File: src/rtl/sar_ctrl.sv
// -----------------------------------------------------------------------------
// sar_ctrl
// Successive-approximation controller for a monotonic (vcm-based) SAR ADC.
// Runs a track phase, then makes one comparator decision per clock. Each
// decision but the last switches one DAC capacitor from vcm to vrefn
// (comparator high) or to vrefp (comparator low). ADC_BITS-1 capacitors
// therefore resolve ADC_BITS bits.
//
// Ports
//   clk         rising-edge clock
//   rst         synchronous, active-high reset
//   start       conversion request (level, sampled each edge)
//   comp_out    comparator decision, 1 = DAC node above vcm
//   sample      track-switch enable (high in SAMPLE)
//   comp_en     comparator enable (high in decision cycles)
//   dac_data_h  per-cap high control, index 1 = MSB cap
//   dac_data_l  per-cap low control
//   dout        conversion result, offset binary
//   dout_valid  one-cycle strobe when dout updates
//   busy        high in SAMPLE and CONVERT
// -----------------------------------------------------------------------------
module sar_ctrl #(
  parameter int ADC_BITS      = 8,
  parameter int SAMPLE_CYCLES = 2
) (
  input  logic                clk,
  input  logic                rst,
  input  logic                start,
  input  logic                comp_out,
  output logic                sample,
  output logic                comp_en,
  output logic [1:ADC_BITS-1] dac_data_h,
  output logic [1:ADC_BITS-1] dac_data_l,
  output logic [ADC_BITS-1:0] dout,
  output logic                dout_valid,
  output logic                busy
);

  // One counter serves both the track phase and the decision index.
  localparam int CNT_MAX = (ADC_BITS > SAMPLE_CYCLES) ? ADC_BITS : SAMPLE_CYCLES;
  localparam int CNT_W   = $clog2(CNT_MAX + 1);
  localparam logic [CNT_W-1:0] CNT_ONE      = CNT_W'(1);
  localparam logic [CNT_W-1:0] SAMPLE_LAST  = CNT_W'(SAMPLE_CYCLES - 1);
  localparam logic [CNT_W-1:0] DECIDE_LAST  = CNT_W'(ADC_BITS - 1);

  typedef enum logic [1:0] {
    IDLE    = 2'd0,
    SAMPLE  = 2'd1,
    CONVERT = 2'd2,
    DONE    = 2'd3
  } state_t;

  state_t                state_q, state_d;
  logic [CNT_W-1:0]      cnt_q, cnt_d;
  logic [ADC_BITS-1:0]   result_q, result_d;
  logic [ADC_BITS-1:0]   dout_q, dout_d;
  logic [1:ADC_BITS-1]   dac_h_q, dac_h_d;
  logic [1:ADC_BITS-1]   dac_l_q, dac_l_d;
  logic                  sample_q, sample_d;
  logic                  comp_en_q, comp_en_d;
  logic                  busy_q, busy_d;
  logic                  valid_q, valid_d;

  // Next-state, datapath and registered-output decode.
  always_comb begin
    state_d  = state_q;
    cnt_d    = cnt_q;
    result_d = result_q;
    dout_d   = dout_q;
    dac_h_d  = dac_h_q;
    dac_l_d  = dac_l_q;

    case (state_q)
      IDLE, DONE: begin
        if (start) begin
          // Entering SAMPLE: every cap back to vcm, old partial bits cleared.
          state_d  = SAMPLE;
          cnt_d    = '0;
          result_d = '0;
          dac_h_d  = '0;
          dac_l_d  = '0;
        end else begin
          state_d  = IDLE;
        end
      end
      SAMPLE: begin
        if (cnt_q == SAMPLE_LAST) begin
          state_d = CONVERT;
          cnt_d   = '0;
        end else begin
          cnt_d   = cnt_q + CNT_ONE;
        end
      end
      CONVERT: begin
        // Decision k lands in result bit ADC_BITS-1-k (constant-index loop
        // keeps the selects at their natural widths).
        for (int i = 0; i < ADC_BITS; i++) begin
          if (cnt_q == CNT_W'(ADC_BITS - 1 - i)) begin
            result_d[i] = comp_out;
          end
        end
        // Decision k switches cap k+1; a high comparator pulls the node down.
        for (int i = 1; i < ADC_BITS; i++) begin
          if (cnt_q == CNT_W'(i - 1)) begin
            dac_h_d[i] = ~comp_out;
            dac_l_d[i] = comp_out;
          end
        end
        if (cnt_q == DECIDE_LAST) begin
          state_d = DONE;
          cnt_d   = '0;
          dout_d  = result_d;
        end else begin
          cnt_d   = cnt_q + CNT_ONE;
        end
      end
      default: begin
        state_d = IDLE;
        cnt_d   = '0;
      end
    endcase

    sample_d  = (state_d == SAMPLE);
    comp_en_d = (state_d == CONVERT);
    busy_d    = (state_d == SAMPLE) || (state_d == CONVERT);
    valid_d   = (state_d == DONE);
  end

  // State, datapath and output registers with synchronous reset.
  always_ff @(posedge clk) begin
    if (rst) begin
      state_q   <= IDLE;
      cnt_q     <= '0;
      result_q  <= '0;
      dout_q    <= '0;
      dac_h_q   <= '0;
      dac_l_q   <= '0;
      sample_q  <= 1'b0;
      comp_en_q <= 1'b0;
      busy_q    <= 1'b0;
      valid_q   <= 1'b0;
    end else begin
      state_q   <= state_d;
      cnt_q     <= cnt_d;
      result_q  <= result_d;
      dout_q    <= dout_d;
      dac_h_q   <= dac_h_d;
      dac_l_q   <= dac_l_d;
      sample_q  <= sample_d;
      comp_en_q <= comp_en_d;
      busy_q    <= busy_d;
      valid_q   <= valid_d;
    end
  end

  assign sample     = sample_q;
  assign comp_en    = comp_en_q;
  assign busy       = busy_q;
  assign dout_valid = valid_q;
  assign dout       = dout_q;
  assign dac_data_h = dac_h_q;
  assign dac_data_l = dac_l_q;

endmodule

File: config.mk
export PLATFORM = ihp-sg13g2
export DESIGN_NAME = sar_ctrl
export DESIGN_NICKNAME = d
export VERILOG_FILES = /design/src/rtl/sar_ctrl.sv
export SDC_FILE = /design/constraint.sdc
export NUM_CORES = 1
export LEC_CHECK = 0
export ABC_AREA = 1
export BUFFER_PORTS_ARGS = -buffer_cell sg13g2_buf_4
export CAP_MARGIN = 5
export CELL_PAD_IN_SITES_DETAIL_PLACEMENT = 1
export CELL_PAD_IN_SITES_GLOBAL_PLACEMENT = 2
export CORE_UTILIZATION = 39
export CTS_BUF_LIST = sg13g2_buf_4 sg13g2_buf_8 sg13g2_buf_16
export DETAILED_ROUTE_END_ITERATION = 10
export GPL_ROUTABILITY_DRIVEN = 0
export PLACE_DENSITY_LB_ADDON = 0.1
export SLEW_MARGIN = 10
export SYNTH_ARGS = -nofsm -noshare
export SYNTH_HDL_FRONTEND = slang
export SYNTH_SLANG_ARGS = --single-unit
File: constraint.sdc
create_clock -name clk -period 2.3 [get_ports clk]
set_input_delay 0 -clock clk [delete_from_list [all_inputs] [get_ports clk]]
set_output_delay 0 -clock clk [all_outputs]
set_load 0.01 [all_outputs]
File: ihp-sg13g2_excerpts/config.mk
# From ihp-sg13g2/config.mk (excerpt)
# The design's config.mk overrides what is set with ?=.
export DONT_USE_CELLS += \
sg13g2_lgcp_1 \
sg13g2_sighold \
sg13g2_slgcp_1 \
sg13g2_dfrbp_2
export CORE_MARGIN ?= 17.5
export PLACE_DENSITY ?= 0.65
export MIN_ROUTING_LAYER    ?= Metal2
export MAX_ROUTING_LAYER    ?= Metal5
File: ihp-sg13g2_excerpts/tech.lef
# From ihp-sg13g2/lef/sg13g2_tech.lef (excerpt)
LAYER Metal2
  TYPE ROUTING ;
  DIRECTION VERTICAL ;
  PITCH 0.48 ;
  WIDTH 0.20 ;
END Metal2
LAYER Metal3
  TYPE ROUTING ;
  DIRECTION HORIZONTAL ;
  PITCH 0.42 ;
  WIDTH 0.20 ;
END Metal3
LAYER Metal4
  TYPE ROUTING ;
  DIRECTION VERTICAL ;
  PITCH 0.48 ;
  WIDTH 0.20 ;
END Metal4
LAYER Metal5
  TYPE ROUTING ;
  DIRECTION HORIZONTAL ;
  PITCH 0.42 ;
  WIDTH 0.20 ;
END Metal5
# From ihp-sg13g2/lef/sg13g2_stdcell.lef (excerpt)
SITE CoreSite
  CLASS CORE ;
  SIZE 0.48 BY 3.78 ;
END CoreSite
File: ihp-sg13g2_excerpts/setRC.tcl
# From ihp-sg13g2/setRC.tcl (excerpt)
# Resistance in kohm and capacitance in pF, per um of wire. Final timing uses extracted values instead.
set_layer_rc -layer Metal2 -resistance 2.53519E-03 -capacitance 1.69121E-04
set_layer_rc -layer Metal3 -resistance 1.54329E-03 -capacitance 1.82832E-04
set_layer_rc -layer Metal4 -resistance 6.31424E-04 -capacitance 1.66454E-04
set_layer_rc -layer Metal5 -resistance 6.84051E-04 -capacitance 8.57431E-05
set_wire_rc -signal -resistance 2.07259E-03 -capacitance 1.73072E-04
set_wire_rc -clock -resistance 2.48603E-03 -capacitance 1.44812E-04
File: ihp-sg13g2_excerpts/cells.lib
/* Excerpt of the cell library that the flow read, with its values unchanged. It holds, for a
   selection of cell families, the type with the most total area after synthesis (run 1). Some cells
   of the worst setup path after layout (run 1) are included. Some of that path's arcs have their
   delay table, in full. The other tables are samples, cut to their first index points. Everything
   else is left out. */
/* ihp-sg13g2/lib/sg13g2_stdcell_typ_1p20V_25C.lib */
library (sg13g2_stdcell_typ_1p20V_25C) {
  delay_model : table_lookup;
  capacitive_load_unit (1,pf);
  leakage_power_unit : "1pW";
  time_unit : "1ns";
  voltage_unit : "1V";
  nom_temperature : 25;
  nom_voltage : 1.2;
  operating_conditions (sg13g2_stdcell_typ_1p20V_25C) {
    process : 1;
    temperature : 25;
    voltage : 1.2;
  }
  lu_table_template (TIMING_DELAY_7x7ds1) {
    variable_1 : input_net_transition;
    variable_2 : total_output_net_capacitance;
  }
  power_lut_template (passive_POWER_7x1ds1) {
    variable_1 : input_transition_time;
  }
  cell (sg13g2_dfrbpq_1) {
    area : 48.9888;
    cell_leakage_power : 510.516;
    pin (Q) {
      direction : "output";
      function : "IQ";
    }
    pin (CLK) {
      direction : "input";
      capacitance : 0.00276968;
      internal_power () {
        rise_power (passive_POWER_7x1ds1) {
          index_1 ("0.0186, 0.0966");
          values ( \
            "0.0110468, 0.0106605" \
          );
        }
      }
    }
    pin (D) {
      direction : "input";
      capacitance : 0.00141962;
    }
    pin (RESET_B) {
      direction : "input";
      capacitance : 0.00508666;
    }
    ff (IQ,IQN) {
      clear : "RESET_B'";
      clocked_on : "CLK";
      next_state : "D";
    }
  }
  cell (sg13g2_inv_2) {
    area : 7.2576;
    pin (Y) {
      direction : "output";
      function : "!(A)";
      timing () {
        related_pin : "A";
        timing_sense : negative_unate;
        timing_type : combinational;
        cell_fall (TIMING_DELAY_7x7ds1) {
          index_1 ("0.0186, 0.0966, 0.174, 0.3294, 0.6408, 1.263, 2.5074");
          index_2 ("0.001, 0.0468, 0.078, 0.1296, 0.216, 0.36, 0.6");
          values ( \
            "0.0173028, 0.0716669, 0.106156, 0.163123, 0.258475, 0.417396, 0.68226", \
            "0.0342181, 0.117249, 0.15504, 0.213225, 0.308645, 0.46743, 0.732307", \
            "0.0429622, 0.15119, 0.195612, 0.259395, 0.357625, 0.516723, 0.781222", \
            "0.0539328, 0.201876, 0.259013, 0.336465, 0.4471, 0.613105, 0.878538", \
            "0.0687964, 0.27678, 0.354385, 0.456963, 0.594909, 0.787725, 1.07158", \
            "0.0883517, 0.380479, 0.491683, 0.632519, 0.819937, 1.06572, 1.40555", \
            "0.113438, 0.515765, 0.676644, 0.88139, 1.14059, 1.48104, 1.92428" \
          );
        }
      }
    }
    pin (A) {
      direction : "input";
      capacitance : 0.00567488;
    }
  }
  cell (sg13g2_nand2_1) {
    area : 7.2576;
    cell_leakage_power : 81.2456;
    pin (Y) {
      direction : "output";
      function : "!(A*B)";
    }
    pin (A) {
      direction : "input";
      capacitance : 0.00288593;
    }
    pin (B) {
      direction : "input";
      capacitance : 0.00297812;
    }
  }
  cell (sg13g2_nand3_1) {
    area : 9.072;
    pin (Y) {
      direction : "output";
      function : "!(A*B*C)";
      timing () {
        related_pin : "B";
        timing_sense : negative_unate;
        timing_type : combinational;
        cell_fall (TIMING_DELAY_7x7ds1) {
          index_1 ("0.0186, 0.0966, 0.174, 0.3294, 0.6408, 1.263, 2.5074");
          index_2 ("0.001, 0.0234, 0.039, 0.0648, 0.108, 0.18, 0.3");
          values ( \
            "0.0533148, 0.188643, 0.281644, 0.435409, 0.692412, 1.12095, 1.83511", \
            "0.0793009, 0.223065, 0.316535, 0.470481, 0.727995, 1.15692, 1.87092", \
            "0.0964369, 0.254611, 0.349713, 0.504202, 0.761771, 1.19054, 1.9057", \
            "0.119542, 0.308527, 0.411013, 0.569884, 0.82877, 1.25777, 1.97299", \
            "0.151558, 0.395689, 0.514605, 0.689952, 0.960926, 1.39386, 2.10871", \
            "0.19783, 0.52577, 0.675432, 0.886294, 1.19177, 1.65365, 2.38264", \
            "0.268195, 0.709684, 0.911292, 1.18024, 1.55747, 2.09096, 2.88425" \
          );
        }
      }
    }
    pin (A) {
      direction : "input";
      capacitance : 0.00287977;
    }
    pin (B) {
      direction : "input";
      capacitance : 0.00300949;
    }
    pin (C) {
      direction : "input";
      capacitance : 0.00297917;
    }
  }
  cell (sg13g2_nor2_1) {
    area : 7.2576;
    cell_leakage_power : 82.9235;
    pin (Y) {
      direction : "output";
      function : "!(A+B)";
    }
    pin (A) {
      direction : "input";
      capacitance : 0.00304068;
    }
    pin (B) {
      direction : "input";
      capacitance : 0.00291906;
    }
  }
  cell (sg13g2_nor2_2) {
    area : 10.8864;
    pin (Y) {
      direction : "output";
      function : "!(A+B)";
      timing () {
        related_pin : "B";
        timing_sense : negative_unate;
        timing_type : combinational;
        cell_rise (TIMING_DELAY_7x7ds1) {
          index_1 ("0.0186, 0.0966, 0.174, 0.3294, 0.6408, 1.263, 2.5074");
          index_2 ("0.001, 0.0234, 0.039, 0.0648, 0.108, 0.18, 0.3");
          values ( \
            "0.0310609, 0.0993172, 0.144975, 0.219761, 0.344584, 0.552478, 0.899323", \
            "0.0515849, 0.133242, 0.179925, 0.255235, 0.380412, 0.588677, 0.935714", \
            "0.062146, 0.161613, 0.212425, 0.289809, 0.415365, 0.623506, 0.970105", \
            "0.0767924, 0.204997, 0.266687, 0.354271, 0.486423, 0.696637, 1.04305", \
            "0.0960221, 0.26652, 0.346924, 0.456857, 0.612191, 0.839146, 1.19266", \
            "0.121341, 0.34647, 0.454533, 0.599503, 0.797765, 1.07213, 1.46405", \
            "0.153764, 0.45101, 0.594452, 0.790402, 1.05603, 1.41106, 1.90204" \
          );
        }
      }
    }
    pin (A) {
      direction : "input";
      capacitance : 0.00580332;
    }
    pin (B) {
      direction : "input";
      capacitance : 0.00560432;
    }
  }
}
# [After elaboration in Yosys (flattened, before gate mapping)]
# Index checks and enable logic that the tools add are counted.
[op_classes] eq_ne=21 n_mux=35 add_sub_neg=1 bitwise=1 reduce_logical=14
[op_table] operator="7-bit case mux with 2 select lines" count=2
[op_table] operator="1-bit two-way mux" count=23
[op_table] operator="3-bit AND reduction" count=7
[op_table] operator="4-bit by 3-bit == test with 1-bit output, second input constant" count=4
[op_table] operator="2-bit != test, second input constant" count=8
[op_table] operator="8-bit case mux with 2 select lines" count=1
[op_table] operator="4-bit two-way mux" count=3
[op_table] operator="4-bit case mux with 3 select lines" count=1
[op_table] operator="2-bit == test, second input constant" count=4
[op_table] operator="4-bit by 2-bit == test with 1-bit output, second input constant" count=2
[op_table] operator="8-bit two-way mux" count=1
[op_table] operator="7-bit two-way mux" count=1
[op_table] operator="2-bit case mux with 3 select lines" count=1
[op_table] operator="4-bit by 1-bit adder with 4-bit output, second input constant" count=1
[op_table] operator="2-bit by 1-bit == test with 1-bit output, second input constant" count=2
[op_table] operator="4-bit by 1-bit == test with 1-bit output, second input constant" count=1
[op_table] operator="4-bit logical NOT" count=1
[op_table] operator="2-bit two-way mux" count=2
[op_table] operator="2-bit AND reduction" count=2
[op_table] operator="2-bit logical NOT" count=1
[op_table] operator="2-bit nonzero test" count=1
[op_table] operator="2-bit OR reduction" count=1
[op_table] operator="1-bit logical OR" count=1
[op_table] operator="1-bit NOT" count=1
[totals] input_bits=4 wordCells=94 regBits=40 output_inout_bits=26

# [Logic depth before layout (Yosys ltp)]
# Gate-level depths: netlist (run 1).
[depth] depth_word=5 ltp_mapped=7 depth_no_buf=7

# [Least setup slack after synthesis (run 1)]
# OpenSTA, ideal clock, no wires.
[synth_timing] path_type="register to register" start="register state_q[1]" end="register dac_h_q (netlist bit dac_data_h[6])" period_less_slack_ns=0.857 path_buffers=1 required_ns=2.182 setup_ns=0.118 stages_incl_launch_ff=8 arrival_ns=0.740 setup_slack_ns=1.443 cell_sequence="dfrbpq_1 > inv_2 > nor2_2 > buf_8 > nand3_1 > nand2_1 > nand2_1 > nor2b_1"
[synth_via] elab_chain_len=4 word_cells_on_any_way=9 classes_between="4 x eq/ne; 1 x mux; 4 x reduce/logical"
[synth_lines] item="start, declared" line_no="53" source="state_t state_q, state_d;"
[synth_lines] item="start signal, assigned" line_no="143" source="state_q <= state_d;"
[synth_lines] item="2-bit == test / 2-bit logical NOT (equally long branches)" line_no="73" source="case (state_q)"
[synth_lines] item="2-bit OR reduction" line_no="73"
[synth_lines] item="2-bit != test (no line) / 2-bit nonzero test (equally long branches)"
[synth_lines] item="3-bit AND reduction (no line)"
[synth_lines] item="end signal, assigned" line_no="147" source="dac_h_q <= dac_h_d;"
[synth_lines] item="end, declared" line_no="57" source="logic [1:ADC_BITS-1] dac_h_q, dac_h_d;"
# Several ways; a longest one is shown, not always the timed one.
# A chain may end at the register's enable or synchronous reset.

# [Final worst setup path (run 1)]
[layout_timing] start="register state_q[1]" end="register dac_h_q (netlist bit dac_data_h[4])"
# Same word-level chain as after synthesis.

# [Use of the excerpt's cells after synthesis (run 1)]
[synth_cells_by_type] lib_cell="dfrbpq_1" count=39 total_area_um2=1910.6
[synth_cells_by_type] lib_cell="nand2_1" count=76 total_area_um2=551.6
[synth_cells_by_type] lib_cell="nand3_1" count=36 total_area_um2=326.6
[synth_cells_by_type] lib_cell="nor2_1" count=20 total_area_um2=145.2
[synth_cells_by_type] lib_cell="nor2_2" count=5 total_area_um2=54.4
[synth_cells_by_type] lib_cell="inv_2" count=1 total_area_um2=7.3
[synth_cells_by_type] lib_cell="types not in the excerpt (15)" count=73 total_area_um2=626.0
[synth_cells_by_type] lib_cell="total" count=250 total_area_um2=3621.5

# [Cell delays on the worst setup path of the routed design (run 1)]
# With extracted wires. A load is pins plus wire; the timer also models wire resistance, so a delay can differ from the table's value at that load.
[layout_launch] path_type="register to register" launch_clk_at_ns=0.2308
[layout_arcs] lib_cell="dfrbpq_1" pins="CLK->Q" edge_in_out="rise->rise" input_wire_delay_ns=0.0000 input_slew_ns=0.0434 load_pF=0.0200 cell_delay_ns=0.2237 out_arrival_ns=0.4545
[layout_arcs] lib_cell="inv_2" pins="A->Y" edge_in_out="rise->fall" input_wire_delay_ns=0.0002 input_slew_ns=0.0888 load_pF=0.0109 cell_delay_ns=0.0498 out_arrival_ns=0.5045
[layout_arcs] lib_cell="nor2_2" pins="B->Y" edge_in_out="fall->rise" input_wire_delay_ns=0.0001 input_slew_ns=0.0335 load_pF=0.0226 cell_delay_ns=0.1032 out_arrival_ns=0.6078
[layout_arcs] lib_cell="buf_1" pins="A->X" edge_in_out="rise->rise" input_wire_delay_ns=0.0002 input_slew_ns=0.1104 load_pF=0.0344 cell_delay_ns=0.1834 out_arrival_ns=0.7914
[layout_arcs] lib_cell="buf_1" pins="A->X" edge_in_out="rise->rise" input_wire_delay_ns=0.0005 input_slew_ns=0.1457 load_pF=0.0291 cell_delay_ns=0.1786 out_arrival_ns=0.9705
[layout_arcs] lib_cell="nand3_1" pins="B->Y" edge_in_out="rise->fall" input_wire_delay_ns=0.0002 input_slew_ns=0.1251 load_pF=0.0078 cell_delay_ns=0.1305 out_arrival_ns=1.1013
[layout_arcs] lib_cell="nand2_1" pins="A->Y" edge_in_out="fall->rise" input_wire_delay_ns=0.0001 input_slew_ns=0.0986 load_pF=0.0121 cell_delay_ns=0.0867 out_arrival_ns=1.1880
[layout_arcs] lib_cell="nand2_1" pins="A->Y" edge_in_out="rise->fall" input_wire_delay_ns=0.0001 input_slew_ns=0.0750 load_pF=0.0035 cell_delay_ns=0.0587 out_arrival_ns=1.2468
[layout_arcs] lib_cell="nand2_1" pins="A->Y" edge_in_out="fall->rise" input_wire_delay_ns=0.0000 input_slew_ns=0.0462 load_pF=0.0045 cell_delay_ns=0.0414 out_arrival_ns=1.2882
[layout_arcs] lib_cell="nor2_1" pins="B->Y" edge_in_out="rise->fall" input_wire_delay_ns=0.0000 input_slew_ns=0.0482 load_pF=0.0040 cell_delay_ns=0.0383 out_arrival_ns=1.3266
[layout_capture] arrival_ns=1.3266 required_ns=2.4143 setup_slack_ns=1.0878

==> results.py, run 1 <==
metrics = {
    "run_status": {
        "status": "completed",
    },
    "floorplanning": {
        "tap_cells": 0,
        "rows": 25,
        "die-width_um": 131,
        "initial_core_util": 0.399,
        "core-area_um2": 9070,
        "dieArea_um2": 17300,
        "die_h_um": 131,
        "io_pins": 30,
    },
    "clock_network": {
        "h-tree-depth": 3,
        "postCtsSetupBuffers": 0,
        "clock-root-buffer": "buf_4",
        "cts_sinks": 39,
        "cts-resized-gates": 0,
        "cts_made_buffers": 9,
        "cts_tree": "built",
        "clk_path_buf_depth": 2,
        "clk_pin_slew_ns": 0.04,
        "insertion_delay_ns": 0.23,
    },
    "sta": {
        "finalSetupTns_ns": 0,
        "max_slew.worst_pin.slew_ns": 0.385,
        "rsz0062_at_grt": "false",
        "relSlewSlack": 0.846,
        "fin_crit_sh": 0.527,
        "fin_ws_ns": 1.09,
        "fin_skew_ns": 0.00484,
        "drv_fanout": 0,
        "fmax_mhz": 825,
        "setup_viol_count_final": 0,
        "slew_violations": 0,
        "period_needed_ns": 1.21,
        "hold_violations": 0,
    },
    "synth": {
        "postSynthCellCount": 250,
        "synth-seq-cells": 39,
        "synth_seq_area_share": 0.528,
        "syn_area_per_cell_um2": 14.5,
        "synth_top_area_frac": 0.528,
        "ys_types": 21,
        "synth_area_um2": 3620,
        "synth.largest_area_cell": "dfrbpq_1",
        "synth_area_leaders": "dfrbpq_1 (53%), nand2_1 (15%), nand3_1 (9.0%)",
        "yosys_warnings": 1,
    },
    "route": {
        "wl_metal4_um": 53,
        "wl_mm": 7.12,
        "via_count": 1692,
        "wl_metal2_mm": 4.13,
        "drc": 0,
        "wl_metal3_mm": 2.94,
        "ant_nets": 0,
        "via_per_inst": 5.08,
        "first_iter_violations": 87,
        "dr.pass1.iters": 4,
        "wl_per_cell_um": 21.4,
    },
    "worst_setup_path": {
        "critical_path_buf_inv_count": 3,
        "path_cells": "inv_2 > nor2_2 > buf_1 > buf_1 > nand3_1 > nand2_1 > nand2_1 > nand2_1 > nor2_1",
        "critical_path_required_ns": 2.41,
        "critPathKind": "reg -> reg",
        "path_common_cell": "nand2_1",
        "path_max_fanout": 8,
        "arrival_ns": 1.33,
        "max_stage_delay_ns": 0.22,
        "cp-start-kind": "register",
        "worst_setup_path_startpoint": "state_q[1]",
        "crit_slowest_cell": "dfrbpq_1",
        "end_kind": "register",
        "cpLargestDelayFamily": "simple AND/OR/NAND/NOR gates",
        "r2r_start": "state_q[1]",
    },
    "pwr": {
        "switching_power_uw": 252,
        "power_frac_comb": 0.105,
        "powerDensity_nw_per_um2": 315,
        "ir_drop_v": 0.00222,
        "switching_share": 0.178,
        "p_leak_uw": 0.272,
        "power.share.sequential": 0.685,
        "power.clock.fraction": 0.210,
        "p_int_uw": 1160,
    },
    "final_layout": {
        "layout.nets": 338,
        "syn_to_final_growth_pct": 23.9,
        "layout_common_cells": "nand2_1 (76), dfrbpq_1 (39), tiehi (39)",
        "drive_gt1_frac": 0.141,
        "diodes": 0,
        "final_common_cell": "nand2_1",
    },
    "grt": {
        "grt_pass1_wl_mm": 11.7,
        "track_usage": 0.0611,
        "overflow": 0,
        "grt_pass1_vias": 1885,
        "grt_max_degree": 9,
        "grt_antenna_before_repair": 0,
    },
    "placed_design": {
        "pre_cts_ws_ns": 1.11,
        "place_hpwl_mm": 5.62,
        "io_buffers": 29,
    },
    "hold_path": {
        "hold_class": "in -> reg",
        "hp-start": "start",
    },
    "flow_run": {
        "maxCapViolations": 0,
    },
}
## Yosys cell counts
| cell type | n |
|---|---|
| nand2_2 | 3 |
| xnor2_1 | 1 |
| nor3_1 | 1 |
| o21ai_1 | 9 |
| dfrbpq_1 | 39 |
| buf_1 | 3 |
| buf_4 | 1 |
| inv_2 | 1 |
| nor2_2 | 5 |
| nand4_1 | 1 |
| nor2b_1 | 8 |
| inv_1 | 20 |
| tiehi | 1 |
| nand2_1 | 76 |
| nor2_1 | 20 |
| a21oi_1 | 12 |
| nand3_1 | 36 |
| nand2b_1 | 7 |
| nand3b_1 | 3 |
| buf_2 | 2 |
| buf_8 | 1 |
## power by group through the flow
stage / Combinational (uW) / Sequential (uW) / Clock, uW
after floorplan: 85.9 / 982 / 0
after global placement: 146 / 980 / 0
after detailed placement: 149 / 981 / 0
after CTS: 152 / 970 / 308
after global routing: 171 / 971 / 335
final: 149 / 969 / 296
## area by class of cell
type	instances	area, um2
multi-input cells	182	1510
clock buffers	9	131
fillers	665	4580
tie cells	39	283
clock inverters	1	5.44
inverters	21	116
repair buffers	42	533
flip-flops and latches	39	1910
## registers in the layout, summed over array words and instances (netlist names), 2 cells and up
register / cells
cnt_q: 4
dac_data_h: 7
dac_data_l: 7
dout: 8
result_q: 7
state_q: 2
## timing repair
action	in CTS	in global routing
hold endpoints to repair	4	0
setup endpoints to repair	0	0
hold buffers	2	0
## per-layer routing
layer / share of wire / global-route usage
Metal4: 0.0074 / 0
Metal5: 0 / 0
Metal2: 0.58 / 0.163
Metal3: 0.41 / 0.0912
## stage by stage
| stage | std cells | util | total power, uW | hold slack, ns | instance area, um2 |
|---|---|---|---|---|---|
| 2_1_floorplan | 288 | - | 1070 | 0.0587 | 3900 |
| 3_3_place_gp | 321 | 0.476 | 1130 | 0.148 | 4320 |
| 3_5_place_dp | 321 | 0.476 | 1130 | 0.150 | 4320 |
| 4_1_cts | 333 | 0.495 | 1430 | 0.0162 | 4490 |
| 5_1_grt | 333 | 0.495 | 1480 | 0.0185 | 4490 |
| 6_report | 333 | 0.495 | 1410 | 0.0196 | 4490 |
## final timing paths
check	end	cells past startpoint	slack (ns)
min reg2reg	dout[6]	2	0.30
max	dac_data_h[4]	9	1.09
min	cnt_q[2]	4	0.02
max reg2reg	dac_data_h[4]	9	1.09
## worst reg2reg max path, stage delays in order (launching register included)
cell and delay [ns]:
dfrbpq_1 0.22, inv_2 0.05, nor2_2 0.10, buf_1 0.18
buf_1 0.18, nand3_1 0.13, nand2_1 0.09, nand2_1 0.06
nand2_1 0.04, nor2_1 0.04
## kinds of logic after synthesis
logic type	count (synthesis)	synth area share
buffers and inverters	28	0.0536
other	1	0.00200
DFF	39	0.528
AOI/OAI and AO/OA	21	0.0526
and+or+nand+nor	160	0.360
xor gates and xnor gates	1	0.00401
No activity file was read; power rests on OpenSTA's default activity.
==> run 2: changes to the inputs <==
--- a/config.mk
+++ b/config.mk
@@ -10,7 +10,7 @@
 export CAP_MARGIN = 5
 export CELL_PAD_IN_SITES_DETAIL_PLACEMENT = 1
 export CELL_PAD_IN_SITES_GLOBAL_PLACEMENT = 2
-export CORE_UTILIZATION = 39
+export CORE_UTILIZATION = 33
 export CTS_BUF_LIST = sg13g2_buf_4 sg13g2_buf_8 sg13g2_buf_16
 export DETAILED_ROUTE_END_ITERATION = 10
 export GPL_ROUTABILITY_DRIVEN = 0
==> constraint.sdc (replaced) <==
create_clock -name clk -period 1 [get_ports clk]
set_input_delay 0 -clock clk [delete_from_list [all_inputs] [get_ports clk]]
set_output_delay 0 -clock clk [all_outputs]
set_load 0.01 [all_outputs]
==> results.py, run 2 (synthesized netlist as in run 1, its figures left out) <==
metrics = {
    "run_status": {
        "status": "completed",
    },
    "flow_run": {
        "maxCapViolations": 0,
    },
    "sta": {
        "fin_crit_sh": 0.948,
        "hold_violations": 0,
        "max_slew.worst_pin.slew_ns": 0.191,
        "drv_fanout": 0,
        "period_needed_ns": 0.948,
        "fin_skew_ns": 0.00292,
        "rsz0062_at_grt": "true",
        "fmax_mhz": 1060,
        "setup_viol_count_final": 0,
        "relSlewSlack": 0.924,
        "slew_violations": 0,
    },
    "route": {
        "wl_per_cell_um": 21.3,
        "first_iter_violations": 84,
        "wl_mm": 7.55,
        "dr.pass1.iters": 4,
        "via_per_inst": 5.12,
        "ant_nets": 0,
        "via_count": 1818,
        "drc": 0,
    },
    "worst_setup_path": {
        "r2r_setup_slack_ns": 0.05,
        "end_kind": "register",
        "critical_path_required_ns": 1.11,
        "max_stage_delay_ns": 0.21,
        "crit_slowest_cell": "dfrbpq_2",
        "reg2regPathDepth": 8,
        "path_cells": "inv_2 > nor2_2 > buf_1 > nand2_2 > buf_2 > buf_4 > nand2_1 > a21oi_1",
        "critPathKind": "reg -> reg",
        "r2r-end": "dout[0]",
        "r2r_start": "state_q[1]",
        "arrival_ns": 1.05,
        "cp-start-kind": "register",
        "path_max_fanout": 7,
    },
    "final_layout": {
        "drive_gt1_frac": 0.223,
        "diodes": 0,
        "n_fill_cell": 776,
        "design_area_um2": 4790,
        "largest_register_ffs": 8,
        "layout.nets": 360,
        "fin_cells": 355,
        "layout_common_cells": "nand2_1 (68), buf_4 (41), tiehi (39)",
        "final_common_cell": "nand2_1",
        "syn_to_final_growth_pct": 32.4,
    },
    "pwr": {
        "power.share.sequential": 0.671,
        "switching_power_uw": 606,
        "power.clock.fraction": 0.208,
        "p_int_uw": 2710,
        "p_total_uw": 3320,
        "switching_share": 0.183,
        "power_frac_comb": 0.121,
        "ir_drop_v": 0.00681,
        "p_leak_uw": 0.355,
        "powerDensity_nw_per_um2": 692,
    },
    "grt": {
        "track_usage": 0.0565,
        "grt_antenna_before_repair": 0,
        "grt_max_degree": 9,
        "grt_pass1_wl_mm": 12.0,
        "grt_pass1_vias": 1920,
        "overflow": 0,
    },
    "placed_design": {
        "placed_area_um2": 4480,
        "io_buffers": 29,
        "place_hpwl_mm": 5.92,
        "dp_cells": 337,
    },
    "floorplanning": {
        "io_pins": 30,
        "dieArea_um2": 19500,
        "die_h_um": 140,
        "rows": 27,
        "die-width_um": 140,
        "initial_core_util": 0.341,
        "tap_cells": 0,
        "core-area_um2": 10600,
    },
    "hold_path": {
        "whs_path_depth": 3,
        "hp-start": "rst",
        "hold_class": "in -> reg",
        "hold_path_end": "cnt_q[1]",
    },
    "clock_network": {
        "clk_pin_slew_ns": 0.04,
        "cts_sinks": 39,
        "cts_tree": "built",
        "cts_made_buffers": 9,
        "clk_path_buf_depth": 2,
        "clock-root-buffer": "buf_4",
        "insertion_delay_ns": 0.23,
        "h-tree-depth": 3,
    },
}
run 2: cell count changes in the layout (fill, tap and decap cells not counted), sizes merged:
cell,before,now
buf,49,70
dlygate4sd3,2,3
run 2: final cells by class:
type	count	area, um2	area share
sequential	39	1920	0.400
multi-input combinational	182	1550	0.322
timing repair buffer	64	791	0.165
tie	39	283	0.0590
clock buffer	9	131	0.0273
inverter	21	118	0.0246
clock inverter	1	5.44	0.00114
run 2: what timing repair did:
| action | in CTS | in global routing |
|---|---|---|
| setup buffers | 2 | 3 |
| pin swaps | 1 | 6 |
| hold buffers | 2 | 1 |
| setup endpoints to repair | 11 | 35 |
| gates resized for setup | 3 | 22 |
| cloned | 0 | 0 |
| endpoints found under the hold margin | 4 | 1 |
run 2: metal layers:
layer   wire length, um  global-route usage  part of all wire
Metal5                0                   0                 0
Metal4               63                   0            0.0083
Metal3             3400              0.0915              0.45
Metal2             4090               0.140              0.54
run 2: how the worst max path moves through the flow:
stage	start	endpoint	cells past startpoint
final	state_q[1]	dout[0]	8
after global routing	state_q[1]	dac_data_l[1]	7
after CTS	cnt_q[1]	dout[2]	7
after detailed placement	state_q[1]	dac_data_h[1]	8
after global placement	cnt_q[1]	state_q[0]	7
after floorplan	state_q[1]	dac_data_h[6]	7
run 2: critical path, delay by kind of cell (launching register included):
family | cells | cell delay (ns)
buffers and inverters | 4 | 0.35
AO/OA/AOI/OAI | 1 | 0.06
flip-flops | 1 | 0.21
AND/OR/NAND/NOR | 3 | 0.22
run 2: power by group through the flow:
stage	Clock, uW	Combinational, uW	Sequential, uW
6_report	691	401	2230
5_1_grt	800	450	2230
4_1_cts	732	390	2220
3_5_place_dp	0	380	2250
3_3_place_gp	0	377	2250
2_1_floorplan	0	198	2260
run 2: through the flow:
stage / util / hold WS [ns] / TNS [ns] / worst slack (ns)
after floorplan: - / 0.0587 / 0 / 0.143
after detailed placement: 0.421 / 0.154 / -0.0982 / -0.0327
after CTS: 0.439 / 0.0136 / 0 / 0.00447
after global routing: 0.451 / 0.263 / -0.0690 / -0.0211
after global placement: 0.421 / 0.154 / 0 / 0.00524
final: 0.451 / 0.285 / 0 / 0.0524
